--- config.mk ---
export PLATFORM = ihp-sg13g2
export DESIGN_NAME = router_out_drain
export DESIGN_NICKNAME = d
export VERILOG_FILES = /design/src/rtl/router_out_drain.sv
export SDC_FILE = /design/constraint.sdc
export NUM_CORES = 1
export LEC_CHECK = 0
export BUFFER_PORTS_ARGS = -buffer_cell sg13g2_buf_2
export CORE_MARGIN = 20
export CORE_UTILIZATION = 64
export CTS_BUF_LIST = sg13g2_buf_16
export CTS_CLUSTER_DIAMETER = 200
export DETAILED_ROUTE_END_ITERATION = 10
export HOLD_SLACK_MARGIN = 0.05
export PLACE_DENSITY = 0.88
export SYNTH_ARGS = -nofsm -noshare
export SYNTH_HDL_FRONTEND = slang
export SYNTH_SLANG_ARGS = --single-unit
--- constraint.sdc ---
create_clock -name clock -period 2.5 [get_ports clock]
set_clock_uncertainty 0.15 [all_clocks]
set_input_delay 0.125 -clock clock [delete_from_list [all_inputs] [get_ports clock]]
set_output_delay 0.125 -clock clock [all_outputs]
set_load 0.1 [all_outputs]
--- src/rtl/router_out_drain.sv ---
// Read-side drain controller for one router output FIFO: pulls header/payload/parity
// packets through a 2-entry skid buffer, checks parity and flushes on a stalled sink.
module router_out_drain #(
    parameter int TIMEOUT_CYCLES = 30,
    parameter int CNT_W          = 5
) (
    input  logic       clock,
    input  logic       resetn,
    input  logic       fifo_empty,
    input  logic [7:0] fifo_data,
    output logic       fifo_rd,
    output logic       fifo_soft_reset,
    output logic [7:0] out_data,
    output logic       out_valid,
    input  logic       out_ready,
    output logic       out_sop,
    output logic       out_eop,
    output logic       parity_err,
    output logic       timeout_err
);

    typedef enum logic [1:0] {HDR, LENW, PAY, PAR} state_t;

    state_t           state_q;
    logic [5:0]       rem_q;
    logic [7:0]       acc_q;
    logic             hold_q;
    logic             run_q;
    logic             rd_q;
    logic             tag_sop_q;
    logic             tag_eop_q;
    logic [9:0]       ent0_q;
    logic [9:0]       ent1_q;
    logic [1:0]       cnt_q;
    logic [CNT_W-1:0] stall_q;
    logic             flush_q;
    logic             flush2_q;
    logic             perr_q;

    logic       xfer;
    logic       credit_free;
    logic       timeout_hit;
    logic [9:0] new_ent;

    assign out_valid = (cnt_q != 2'd0);
    assign out_data  = ent0_q[7:0];
    assign out_sop   = ent0_q[9] & out_valid;
    assign out_eop   = ent0_q[8] & out_valid;
    assign xfer      = out_valid & out_ready;

    // Entries plus the read in flight may never exceed 2; a transfer this cycle frees a slot.
    assign credit_free = (cnt_q == 2'd0) ||
                         ((cnt_q == 2'd1) && (!rd_q || xfer)) ||
                         ((cnt_q == 2'd2) && !rd_q && xfer);

    assign timeout_hit = out_valid & ~out_ready &
                         (stall_q == CNT_W'(TIMEOUT_CYCLES - 1));

    assign fifo_rd = run_q & ~fifo_empty & credit_free & ~hold_q & ~flush_q & ~flush2_q;

    assign new_ent         = {tag_sop_q, tag_eop_q, fifo_data};
    assign fifo_soft_reset = flush_q;
    assign timeout_err     = flush_q;
    assign parity_err      = perr_q;

    always_ff @(posedge clock or negedge resetn) begin
        if (!resetn) begin
            state_q   <= HDR;
            rem_q     <= '0;
            acc_q     <= '0;
            hold_q    <= 1'b0;
            run_q     <= 1'b0;
            rd_q      <= 1'b0;
            tag_sop_q <= 1'b0;
            tag_eop_q <= 1'b0;
            ent0_q    <= '0;
            ent1_q    <= '0;
            cnt_q     <= '0;
            stall_q   <= '0;
            flush_q   <= 1'b0;
            flush2_q  <= 1'b0;
            perr_q    <= 1'b0;
        end else begin
            run_q    <= 1'b1;
            flush2_q <= flush_q;
            perr_q   <= 1'b0;
            if (timeout_hit) begin
                // Drop everything buffered or in flight and restart framing at a header.
                flush_q   <= 1'b1;
                state_q   <= HDR;
                rem_q     <= '0;
                acc_q     <= '0;
                hold_q    <= 1'b0;
                rd_q      <= 1'b0;
                tag_sop_q <= 1'b0;
                tag_eop_q <= 1'b0;
                ent0_q    <= '0;
                ent1_q    <= '0;
                cnt_q     <= '0;
                stall_q   <= '0;
            end else begin
                flush_q   <= 1'b0;
                rd_q      <= fifo_rd;
                tag_sop_q <= fifo_rd & (state_q == HDR);
                tag_eop_q <= fifo_rd & (state_q == PAR);

                if (!out_valid || xfer) stall_q <= '0;
                else                    stall_q <= stall_q + CNT_W'(1);

                case ({rd_q, xfer})
                    2'b10: begin
                        if (cnt_q == 2'd0) ent0_q <= new_ent;
                        else               ent1_q <= new_ent;
                        cnt_q <= cnt_q + 2'd1;
                    end
                    2'b01: begin
                        ent0_q <= ent1_q;
                        cnt_q  <= cnt_q - 2'd1;
                    end
                    2'b11: begin
                        if (cnt_q == 2'd1) begin
                            ent0_q <= new_ent;
                        end else begin
                            ent0_q <= ent1_q;
                            ent1_q <= new_ent;
                        end
                    end
                    default: ;
                endcase

                if (rd_q) begin
                    if (tag_sop_q)      acc_q  <= fifo_data;
                    else if (tag_eop_q) perr_q <= (acc_q != fifo_data);
                    else                acc_q  <= acc_q ^ fifo_data;
                end

                case (state_q)
                    HDR: if (fifo_rd) begin
                        state_q <= LENW;
                        hold_q  <= 1'b1;
                    end
                    LENW: if (rd_q) begin
                        hold_q  <= 1'b0;
                        rem_q   <= fifo_data[7:2];
                        state_q <= (fifo_data[7:2] != 6'd0) ? PAY : PAR;
                    end
                    PAY: if (fifo_rd) begin
                        rem_q <= rem_q - 6'd1;
                        if (rem_q == 6'd1) state_q <= PAR;
                    end
                    PAR: if (fifo_rd) state_q <= HDR;
                    default: state_q <= HDR;
                endcase
            end
        end
    end

endmodule
==> impl_metrics.tcl, run 1 <==
set metrics [dict create \
    initial_core_util_pct 68.58 \
    avgSynthCellArea_sq_um 16.14 \
    worst_pin_slew_ns 0.3089 \
    synth_nets 324 \
    h-tree-depth 3 \
    die_w_um 128.7 \
    grt_pass1_wl_um 15270 \
    cts.clk_slew.worst_paths_ns 0.02 \
    track_usage_pct 8.305 \
    slew_viol_final 0 \
    drive_gt1_share_pct 11.42 \
    die_h_um 128.7 \
    final_cell_mix "dfrbpq_1, o21ai_1, nand2_1" \
    wl_per_cell_um 26.63 \
    rows 22 \
    synth_warnings 1 \
    ant_nets 0 \
    hp-class "in -> reg" \
    die-area_sq_mm 0.01657 \
    fin_util_pct 78.75 \
    yosysSeqAreaShare_pct 49.61 \
    first_pass_iters 4 \
    grt_overflow 0 \
    pre_cts_slack_ns 0.9511 \
    ys_ff_latch 51 \
    cellLeakagePower_nw 148.6 \
    gp_congestion 0.4847 \
    io_pins 27 \
    root_buffer "buf_16" \
    detailedRoute.firstIterationViolations 156 \
    dp_hpwl_um 6614 \
    maxSlewHeadroom_pct 87.68 \
    worstHoldStart "fifo_data[4]" \
    cts_tree "done" \
    crit_arrival_ns 1.66 \
    drv_fanout 0 \
    power_density_mw_per_mm2 612.4 \
    nNetsFinal 368 \
    whs_ns 0.05648 \
    drv_cap 0 \
    rsz0062_at_grt "no" \
    tapCellCount 0 \
    synth_area_sq_mm 0.005037 \
    port_buffers 26 \
    fill_cells 251 \
    period_needed_ns 1.935 \
    crit_start "out_ready" \
    hold_viol 0 \
    clk_latency_ns 0.16 \
    cts_sinks 51 \
    num_vias 2483 \
    status "completed" \
    syn_inst 312 \
    critPathCaptureType "primary output" \
    cts_setup_buffers 0 \
    layout_commonest_cell "dfrbpq_1" \
    cts_max_path_buffers 2 \
    startpoint_type "input pin" \
    setup_viol 0 \
    drcViolationCount 0 \
    finalCritPeriodShare_pct 77.40 \
    max_freq_mhz 516.8 \
    wirelength_um 9560 \
    path_max_fanout 8 \
    grt_pass1_vias 2367 \
    core-area_sq_mm 0.007345 \
    power_mw 3.542 \
    grt_max_degree 9 \
    vias_per_cell 6.916 \
    multi_input_area_sq_mm 0.002194 \
    diodes 0 \
    antenna_found_initial 0 \
    r2r-start "stall_q[0]" \
    worstSetupPathType "in -> out" \
    ir_drop_mv 4.785 \
    area_growth_pct 14.84 \
    fin_ws_ns 0.5649 \
    required_ns 2.23 \
    tns_ns 0 \
    synth_cell_type_count 35 \
    cts_made_buffers 9 \
    register_area_sq_mm 0.002498 \
]
==> flip-flops by register name (all words and copies together), names as in the netlist, 2 cells and up <==
signal   count
cnt_q        2
ent0_q      10
acc_q        8
rem_q        6
stall_q      5
state_q      2
ent1_q      10
==> power breakdown <==
group          total [mW]  switching (mW)  internal, mW
Sequential           1.70           0.168          1.53
Clock               0.773           0.244         0.529
Combinational        1.07           0.692         0.381
==> through the flow <==
stage | area (sq um) | std cells
2_1_floorplan | 5037 | 312
3_3_place_gp | 5235 | 338
3_5_place_dp | 5235 | 338
4_1_cts | 5784 | 359
5_1_grt | 5784 | 359
6_report | 5784 | 359
==> what timing repair did <==
item | in CTS | in global routing
hold buffers | 7 | 0
endpoints found under the hold margin | 9 | 0
gates resized for setup | 0 | 0
==> worst max-delay path, cell delays in order <==
cell and delay (ns):
dlygate4sd3_1 0.34, buf_2 0.10, buf_1 0.14, nor2b_1 0.17, nand2b_1 0.13, and4_1 0.20, buf_1 0.19, buf_2 0.26
==> worst paths after layout <==
kind	endpoint	slack (ns)	depth (start not counted)
max	fifo_rd	0.56	8
min	acc_q[4]	0.06	3
max reg2reg	ent1_q[4]	0.97	6
min reg2reg	flush2_q	0.08	0
max in group asynchronous	ent1_q[0]	1.44	4
min in group asynchronous	rem_q[2]	0.07	1
==> kinds of logic after synthesis <==
logic type	count (synthesis)	synth area share, %
multiplexers	13	4.684
other	1	0.1441
buffers and inverters	46	6.701
flip-flops	51	49.61
AO/OA/AOI/OAI	80	15.66
XOR/XNOR	11	3.170
AND/OR/NAND/NOR	110	20.03
==> area by class of cell <==
type / instances / area share [%]
clock buffer: 9 / 7.058
tie: 1 / 0.1255
clock inverter: 5 / 0.4705
sequential: 51 / 43.19
timing repair buffer: 59 / 9.316
inverter: 20 / 1.913
multi-input combinational: 214 / 37.92
==> cell usage after synthesis <==
cell type  number  share of area [%]
inv_2           1               0.14
nor2b_2         1               0.25
and3_1          6                1.5
dfrbpq_1       51                 50
a21oi_1        22                4.0
and2_2          1               0.22
a22oi_1        18                3.9
mux2_1         13                4.7
buf_1          19                2.7
a221oi_1        1               0.29
nand2b_2        1               0.29
nand2b_1       11                2.0
and2_1          3               0.54
nand2_1        31                4.5
and4_1          1               0.29
nor2_2          1               0.22
or4_1           2               0.58
a21o_1          7                1.8
tiehi           1               0.14
o21ai_1        32                5.8
buf_4           2               0.58
buf_2           4               0.72
nand4_1         8                1.7
inv_1          19                2.1
nor4_1          5                1.1
xnor2_1         9                2.6
or2_1           1               0.18
nor3_2          1               0.32
nor2b_1        10                1.8
nand3b_1        1               0.25
xor2_1          2               0.58
nor3_1          4               0.72
buf_8           1               0.47
nor2_1         10                1.4
nand3_1        12                2.2
==> layer usage <==
layer / GRT usage (%) / share of wire (%) / vias up / wire [um]
Metal1: - / - / 1212 / -
Metal2: 22.52 / 52 / 1150 / 4956
Metal4: 0.3176 / 6.1 / 6 / 582
Metal3: 11.76 / 42 / 115 / 3993
Metal5: 0 / 0.28 / - / 27
No activity file was read; power rests on OpenSTA's default activity.
==> run 2: changes to the inputs <==
--- a/config.mk
+++ b/config.mk
@@ -7,12 +7,12 @@
 export LEC_CHECK = 0
 export BUFFER_PORTS_ARGS = -buffer_cell sg13g2_buf_2
 export CORE_MARGIN = 20
-export CORE_UTILIZATION = 64
+export CORE_UTILIZATION = 59
 export CTS_BUF_LIST = sg13g2_buf_16
 export CTS_CLUSTER_DIAMETER = 200
 export DETAILED_ROUTE_END_ITERATION = 10
 export HOLD_SLACK_MARGIN = 0.05
-export PLACE_DENSITY = 0.88
+export PLACE_DENSITY = 0.82
 export SYNTH_ARGS = -nofsm -noshare
 export SYNTH_HDL_FRONTEND = slang
 export SYNTH_SLANG_ARGS = --single-unit
==> constraint.sdc (replaced) <==
create_clock -name clock -period 2 [get_ports clock]
set_clock_uncertainty 0.15 [all_clocks]
set_input_delay 0.1 -clock clock [delete_from_list [all_inputs] [get_ports clock]]
set_output_delay 0.1 -clock clock [all_outputs]
set_load 0.1 [all_outputs]
==> run 2 against run 1 <==
Global-route usage fell by 1.1 points. Sequential power rose by 25%. Highest routed layer is now Metal4. Critical path depth fell by 1. First-iteration DRC count fell by 17%. Cell count rose by 1.4%. Critical endpoint unchanged.
==> impl_metrics.tcl, run 2 (synthesized netlist as in run 1, its figures left out) <==
set metrics [dict create \
    area_growth_pct 16.10 \
    comb_power_share_pct 30.0 \
    critPathTopFamily "buffers and inverters" \
    drv_cap 0 \
    p_int_mw 3.051 \
    root_buffer "buf_16" \
    swShare_pct 30.65 \
    die_w_um 132.4 \
    rows 23 \
    track_usage_pct 7.243 \
    critPathCaptureType "primary output" \
    grt_pass1_vias 2295 \
    maxSlewHeadroom_pct 87.19 \
    cellLeakagePower_nw 178.5 \
    finalInstanceArea_sq_mm 0.005848 \
    period_needed_ns 1.675 \
    hold_viol 0 \
    die-area_sq_mm 0.01753 \
    crit_slowest_cell "dlygate4sd3_1" \
    crit_buf_inv 4 \
    wl_metal2_um 4956 \
    seqPwrFrac_pct 48.2 \
    first_pass_iters 4 \
    critPathMaxStageDelay_ns 0.35 \
    layout_commonest_cell "dfrbpq_1" \
    gp_congestion 0.4907 \
    place_area_sq_mm 0.005249 \
    startpoint_type "input pin" \
    h-tree-depth 3 \
    grt_max_degree 9 \
    diodes 0 \
    rsz0062_at_grt "no" \
    drive_gt1_share_pct 11.26 \
    fin_util_pct 72.98 \
    cts.clk_slew.worst_paths_ns 0.02 \
    core-area_sq_mm 0.008012 \
    p_clk_share_pct 21.8 \
    dp_hpwl_um 6440 \
    fill_cells 354 \
    die_h_um 132.4 \
    switchingPower_mw 1.348 \
    clk_latency_ns 0.16 \
    cts_max_path_buffers 2 \
    nNetsFinal 373 \
    crit_top_cell "buf_2" \
    status "completed" \
    worstSetupPathType "in -> out" \
    power_density_mw_per_mm2 752.3 \
    port_buffers 26 \
    ant_nets 0 \
    cts_resized 0 \
    top_regs "ent0_q x10, ent1_q x10, acc_q x8" \
    required_ns 1.75 \
    path_cells "dlygate4sd3_1 > buf_2 > nor2b_1 > nand2b_1 > and4_1 > buf_1 > buf_2" \
    max_freq_mhz 596.9 \
    wl_per_cell_um 24.99 \
    initial_core_util_pct 62.86 \
    wl_metal3_um 3783 \
    tns_ns 0 \
    worst_pin_slew_ns 0.3213 \
    grt_overflow 0 \
    detailedRoute.firstIterationViolations 129 \
    cts_made_buffers 9 \
    drv_fanout 0 \
    num_vias 2414 \
    grt_pass1_wl_um 14470 \
    cts_sinks 51 \
    vias_per_cell 6.632 \
    finalCritPeriodShare_pct 83.76 \
    highest_layer "Metal4" \
    ir_drop_mv 6.209 \
    slew_viol_final 0 \
    io_pins 27 \
    crit_arrival_ns 1.43 \
    path_max_fanout 8 \
    fin_ws_ns 0.3247 \
    drcViolationCount 0 \
    cts_tree "done" \
    wirelength_um 9096 \
    wl_metal4_um 357 \
    final_cell_mix "dfrbpq_1, o21ai_1, nand2_1" \
    power_mw 4.399 \
    hp-class "reg -> reg" \
    cts_setup_buffers 0 \
    setup_viol 0 \
    antenna_found_initial 0 \
    hold_buffers 10 \
    pre_cts_slack_ns 0.5220 \
    tapCellCount 0 \
]
==> run 2: worst paths after layout <==
path	from	endpoint	slack (ns)	cells past startpoint
max in group asynchronous	resetn	acc_q[4]	0.80	4
min	fifo_soft_reset	flush2_q	0.09	0
min reg2reg	fifo_soft_reset	flush2_q	0.09	0
min in group asynchronous	resetn	rem_q[2]	0.38	2
max	out_ready	fifo_rd	0.32	7
max reg2reg	rd_q	state_q[0]	0.47	7
==> run 2: per-stage QoR <==
step	instances	hold slack [ns]
finish	364	0.08837
global route	364	0.1077
CTS	364	0.09356
detailed placement	340	0.08711
global placement	340	0.06974
floorplan	312	0.04701
==> run 2: cell type report <==
class / count / area (sq um) / area share [%]
tie cells: 1 / 7.258 / 0.1241
flip-flops and latches: 51 / 2498 / 42.72
clock buffers: 9 / 408.2 / 6.981
multi-input cells: 214 / 2194 / 37.51
inverters: 20 / 110.7 / 1.893
clock inverters: 5 / 27.22 / 0.4654
repair buffers: 64 / 602.4 / 10.30
==> run 2: power groups by stage <==
stage | Clock [mW] | Combinational [mW] | Sequential, mW
after floorplan | 0 | 1.09 | 2.05
after global placement | 0 | 1.24 | 2.11
after detailed placement | 0 | 1.28 | 2.12
after CTS | 0.962 | 1.30 | 2.11
after global routing | 1.00 | 1.42 | 2.15
final | 0.961 | 1.32 | 2.12
==> run 2: per-layer routing <==
layer   global-route usage [%]  vias to the layer above
Metal5                       0                        -
Metal4                       0                        0
Metal3                   10.28                       67
Metal2                   19.94                     1130
Metal1                       -                     1217
==> run 3: changes to the inputs <==
--- a/config.mk
+++ b/config.mk
@@ -7,12 +7,12 @@
 export LEC_CHECK = 0
 export BUFFER_PORTS_ARGS = -buffer_cell sg13g2_buf_2
 export CORE_MARGIN = 20
-export CORE_UTILIZATION = 59
+export CORE_UTILIZATION = 53
 export CTS_BUF_LIST = sg13g2_buf_16
 export CTS_CLUSTER_DIAMETER = 200
 export DETAILED_ROUTE_END_ITERATION = 10
 export HOLD_SLACK_MARGIN = 0.05
-export PLACE_DENSITY = 0.82
+export PLACE_DENSITY = 0.77
 export SYNTH_ARGS = -nofsm -noshare
 export SYNTH_HDL_FRONTEND = slang
 export SYNTH_SLANG_ARGS = --single-unit
==> constraint.sdc (replaced) <==
create_clock -name clock -period 1.5 [get_ports clock]
set_clock_uncertainty 0.15 [all_clocks]
set_input_delay 0.075 -clock clock [delete_from_list [all_inputs] [get_ports clock]]
set_output_delay 0.075 -clock clock [all_outputs]
set_load 0.1 [all_outputs]
==> run 3 against run 2 <==
First-iteration DRC count increased by 47%. Design area is 0.50% higher. Critical path depth is 1 lower. Die area grew 7.8%. Register-to-register slack lost 0.35 ns. Combinational power is 33% higher. Count of clock-buffer cells in the layout did not move. Critical path type is now reg -> reg. Critical endpoint is now rem_q[2]. Highest routed layer unchanged.
==> impl_metrics.tcl, run 3 (synthesized netlist as in run 1, its figures left out) <==
set metrics [dict create \
    p_int_mw 4.086 \
    slew_viol_final 0 \
    drive_gt1_share_pct 12.64 \
    final_cell_mix "dfrbpq_1, o21ai_1, nand2_1" \
    crit_top_cell "nand3_1" \
    worstSetupPathType "reg -> reg" \
    cts_max_path_buffers 2 \
    detailedRoute.firstIterationViolations 189 \
    grt_pass1_vias 2311 \
    r2r_end "rem_q[2]" \
    finalCritPeriodShare_pct 92.26 \
    clk_latency_ns 0.16 \
    wirelength_um 8794 \
    ant_nets 0 \
    rows 25 \
    dp.cells 340 \
    vias_per_cell 6.533 \
    port_buffers 26 \
    dp_hpwl_um 6343 \
    ir_drop_mv 5.772 \
    status "completed" \
    top_regs "ent0_q x10, ent1_q x10, acc_q x8" \
    period_needed_ns 1.384 \
    initial_core_util_pct 54.97 \
    switchingPower_mw 1.770 \
    cts_sinks 51 \
    hold_viol 0 \
    power_mw 5.855 \
    swShare_pct 30.22 \
    gp_congestion 0.5090 \
    crit_arrival_ns 1.28 \
    track_usage_pct 6.437 \
    setup_viol 0 \
    hold_path_depth 0 \
    cts.clk_slew.worst_paths_ns 0.02 \
    power_density_mw_per_mm2 996.4 \
    p_clk_share_pct 21.8 \
    drcViolationCount 0 \
    final_cells 364 \
    nNetsFinal 373 \
    required_ns 1.39 \
    cts_made_buffers 9 \
    drv_fanout 0 \
    critPathMaxStageDelay_ns 0.32 \
    wl_metal2_um 4814 \
    rsz0062_at_grt "no" \
    wl_metal4_um 181 \
    die_w_um 137.5 \
    num_vias 2378 \
    root_buffer "buf_16" \
    wl_per_cell_um 24.16 \
    r2r-start "stall_q[0]" \
    area_growth_pct 16.68 \
    layout_commonest_cell "dfrbpq_1" \
    max_freq_mhz 722.6 \
    first_pass_iters 4 \
    grt_max_degree 9 \
    grt_overflow 0 \
    critPathTopFamily "simple AND/OR/NAND/NOR gates" \
    cts_tree "done" \
    worstHoldStart "fifo_soft_reset" \
    die-area_sq_mm 0.01890 \
    path_cells "nand3_1 > or4_1 > buf_1 > nand3_1 > a21oi_1 > a21o_1" \
    grt_pass1_wl_um 14180 \
    hp-class "reg -> reg" \
    die_h_um 137.5 \
    diodes 0 \
    whs_ns 0.07740 \
    wl_metal3_um 3798 \
    tapCellCount 0 \
    antenna_found_initial 0 \
    tns_ns 0 \
    maxSlewHeadroom_pct 87.88 \
    core-area_sq_mm 0.009163 \
    io_pins 27 \
    startpoint_type "flop" \
    pre_cts_slack_ns 0.1356 \
    h-tree-depth 3 \
    fin_ws_ns 0.1161 \
    regToRegSetupSlack_ns 0.12 \
    cellLeakagePower_nw 245.2 \
    hold_end "flush2_q" \
    crit_buf_inv 1 \
    drv_cap 0 \
    rr_worst_depth 6 \
    path_max_fanout 8 \
    worst_pin_slew_ns 0.3039 \
    fill_cells 452 \
    crit_slowest_cell "or4_1" \
    critPathCaptureType "flop" \
    cts_setup_buffers 0 \
    seqPwrFrac_pct 48.1 \
    comb_power_share_pct 30.1 \
]
[run 3: cell count changes in the layout (fill, tap and decap cells not counted)]
cell    before  now
buf_4        0    1
buf_8        0    1
buf_2       26   28
and4_1       1    0
buf_1       28   24
and4_2       0    1
[run 3: worst reg2reg max path, stage delays in order (launching register included)]
cell and delay, ns:
dfrbpq_1 0.23, nand3_1 0.15, or4_1 0.32, buf_1 0.18, nand3_1 0.07, a21oi_1 0.05, a21o_1 0.12
[run 3: layout make-up]
class,instances,area [sq um],area share (%)
flip-flops and latches,51,2498,42.51
multi-input cells,214,2195,37.36
repair buffers,64,629.6,10.71
clock buffers,9,408.2,6.947
inverters,20,110.7,1.883
clock inverters,5,27.22,0.4631
tie cells,1,7.258,0.1235
[run 3: stage by stage]
stage          util (%)  cell area, sq um
6_report          64.14              5877
3_5_place_dp      57.43              5262
4_1_cts           64.02              5866
2_1_floorplan         -              5037
3_3_place_gp      57.43              5262
5_1_grt           64.14              5877
[run 3: metal layers]
layer	part of all wire [%]	GRT usage, %
Metal4	2.1	0
Metal2	55	16.90
Metal3	43	9.756
Metal5	0	0
[run 3: worst max-delay path by stage]
stage | startpoint | endpoint | cells past startpoint
after floorplan | fifo_soft_reset | state_q[0] | 5
after global placement | cnt_q[0] | rem_q[2] | 6
after detailed placement | stall_q[0] | rem_q[5] | 5
after CTS | rd_q | fifo_rd | 5
after global routing | rd_q | fifo_rd | 5
final | stall_q[0] | rem_q[2] | 6
[run 3: power groups by stage]
stage / Combinational, mW / Sequential (mW) / Clock (mW)
after floorplan: 1.45 / 2.74 / 0
after global placement: 1.67 / 2.81 / 0
after detailed placement: 1.71 / 2.82 / 0
after CTS: 1.74 / 2.81 / 1.29
after global routing: 1.89 / 2.86 / 1.34
final: 1.76 / 2.82 / 1.28
[run 3: what timing repair did]
action	in CTS	in global routing
setup endpoints to repair	1	1
endpoints found under the hold margin	23	0
hold buffers	10	0
resized for setup	1	2
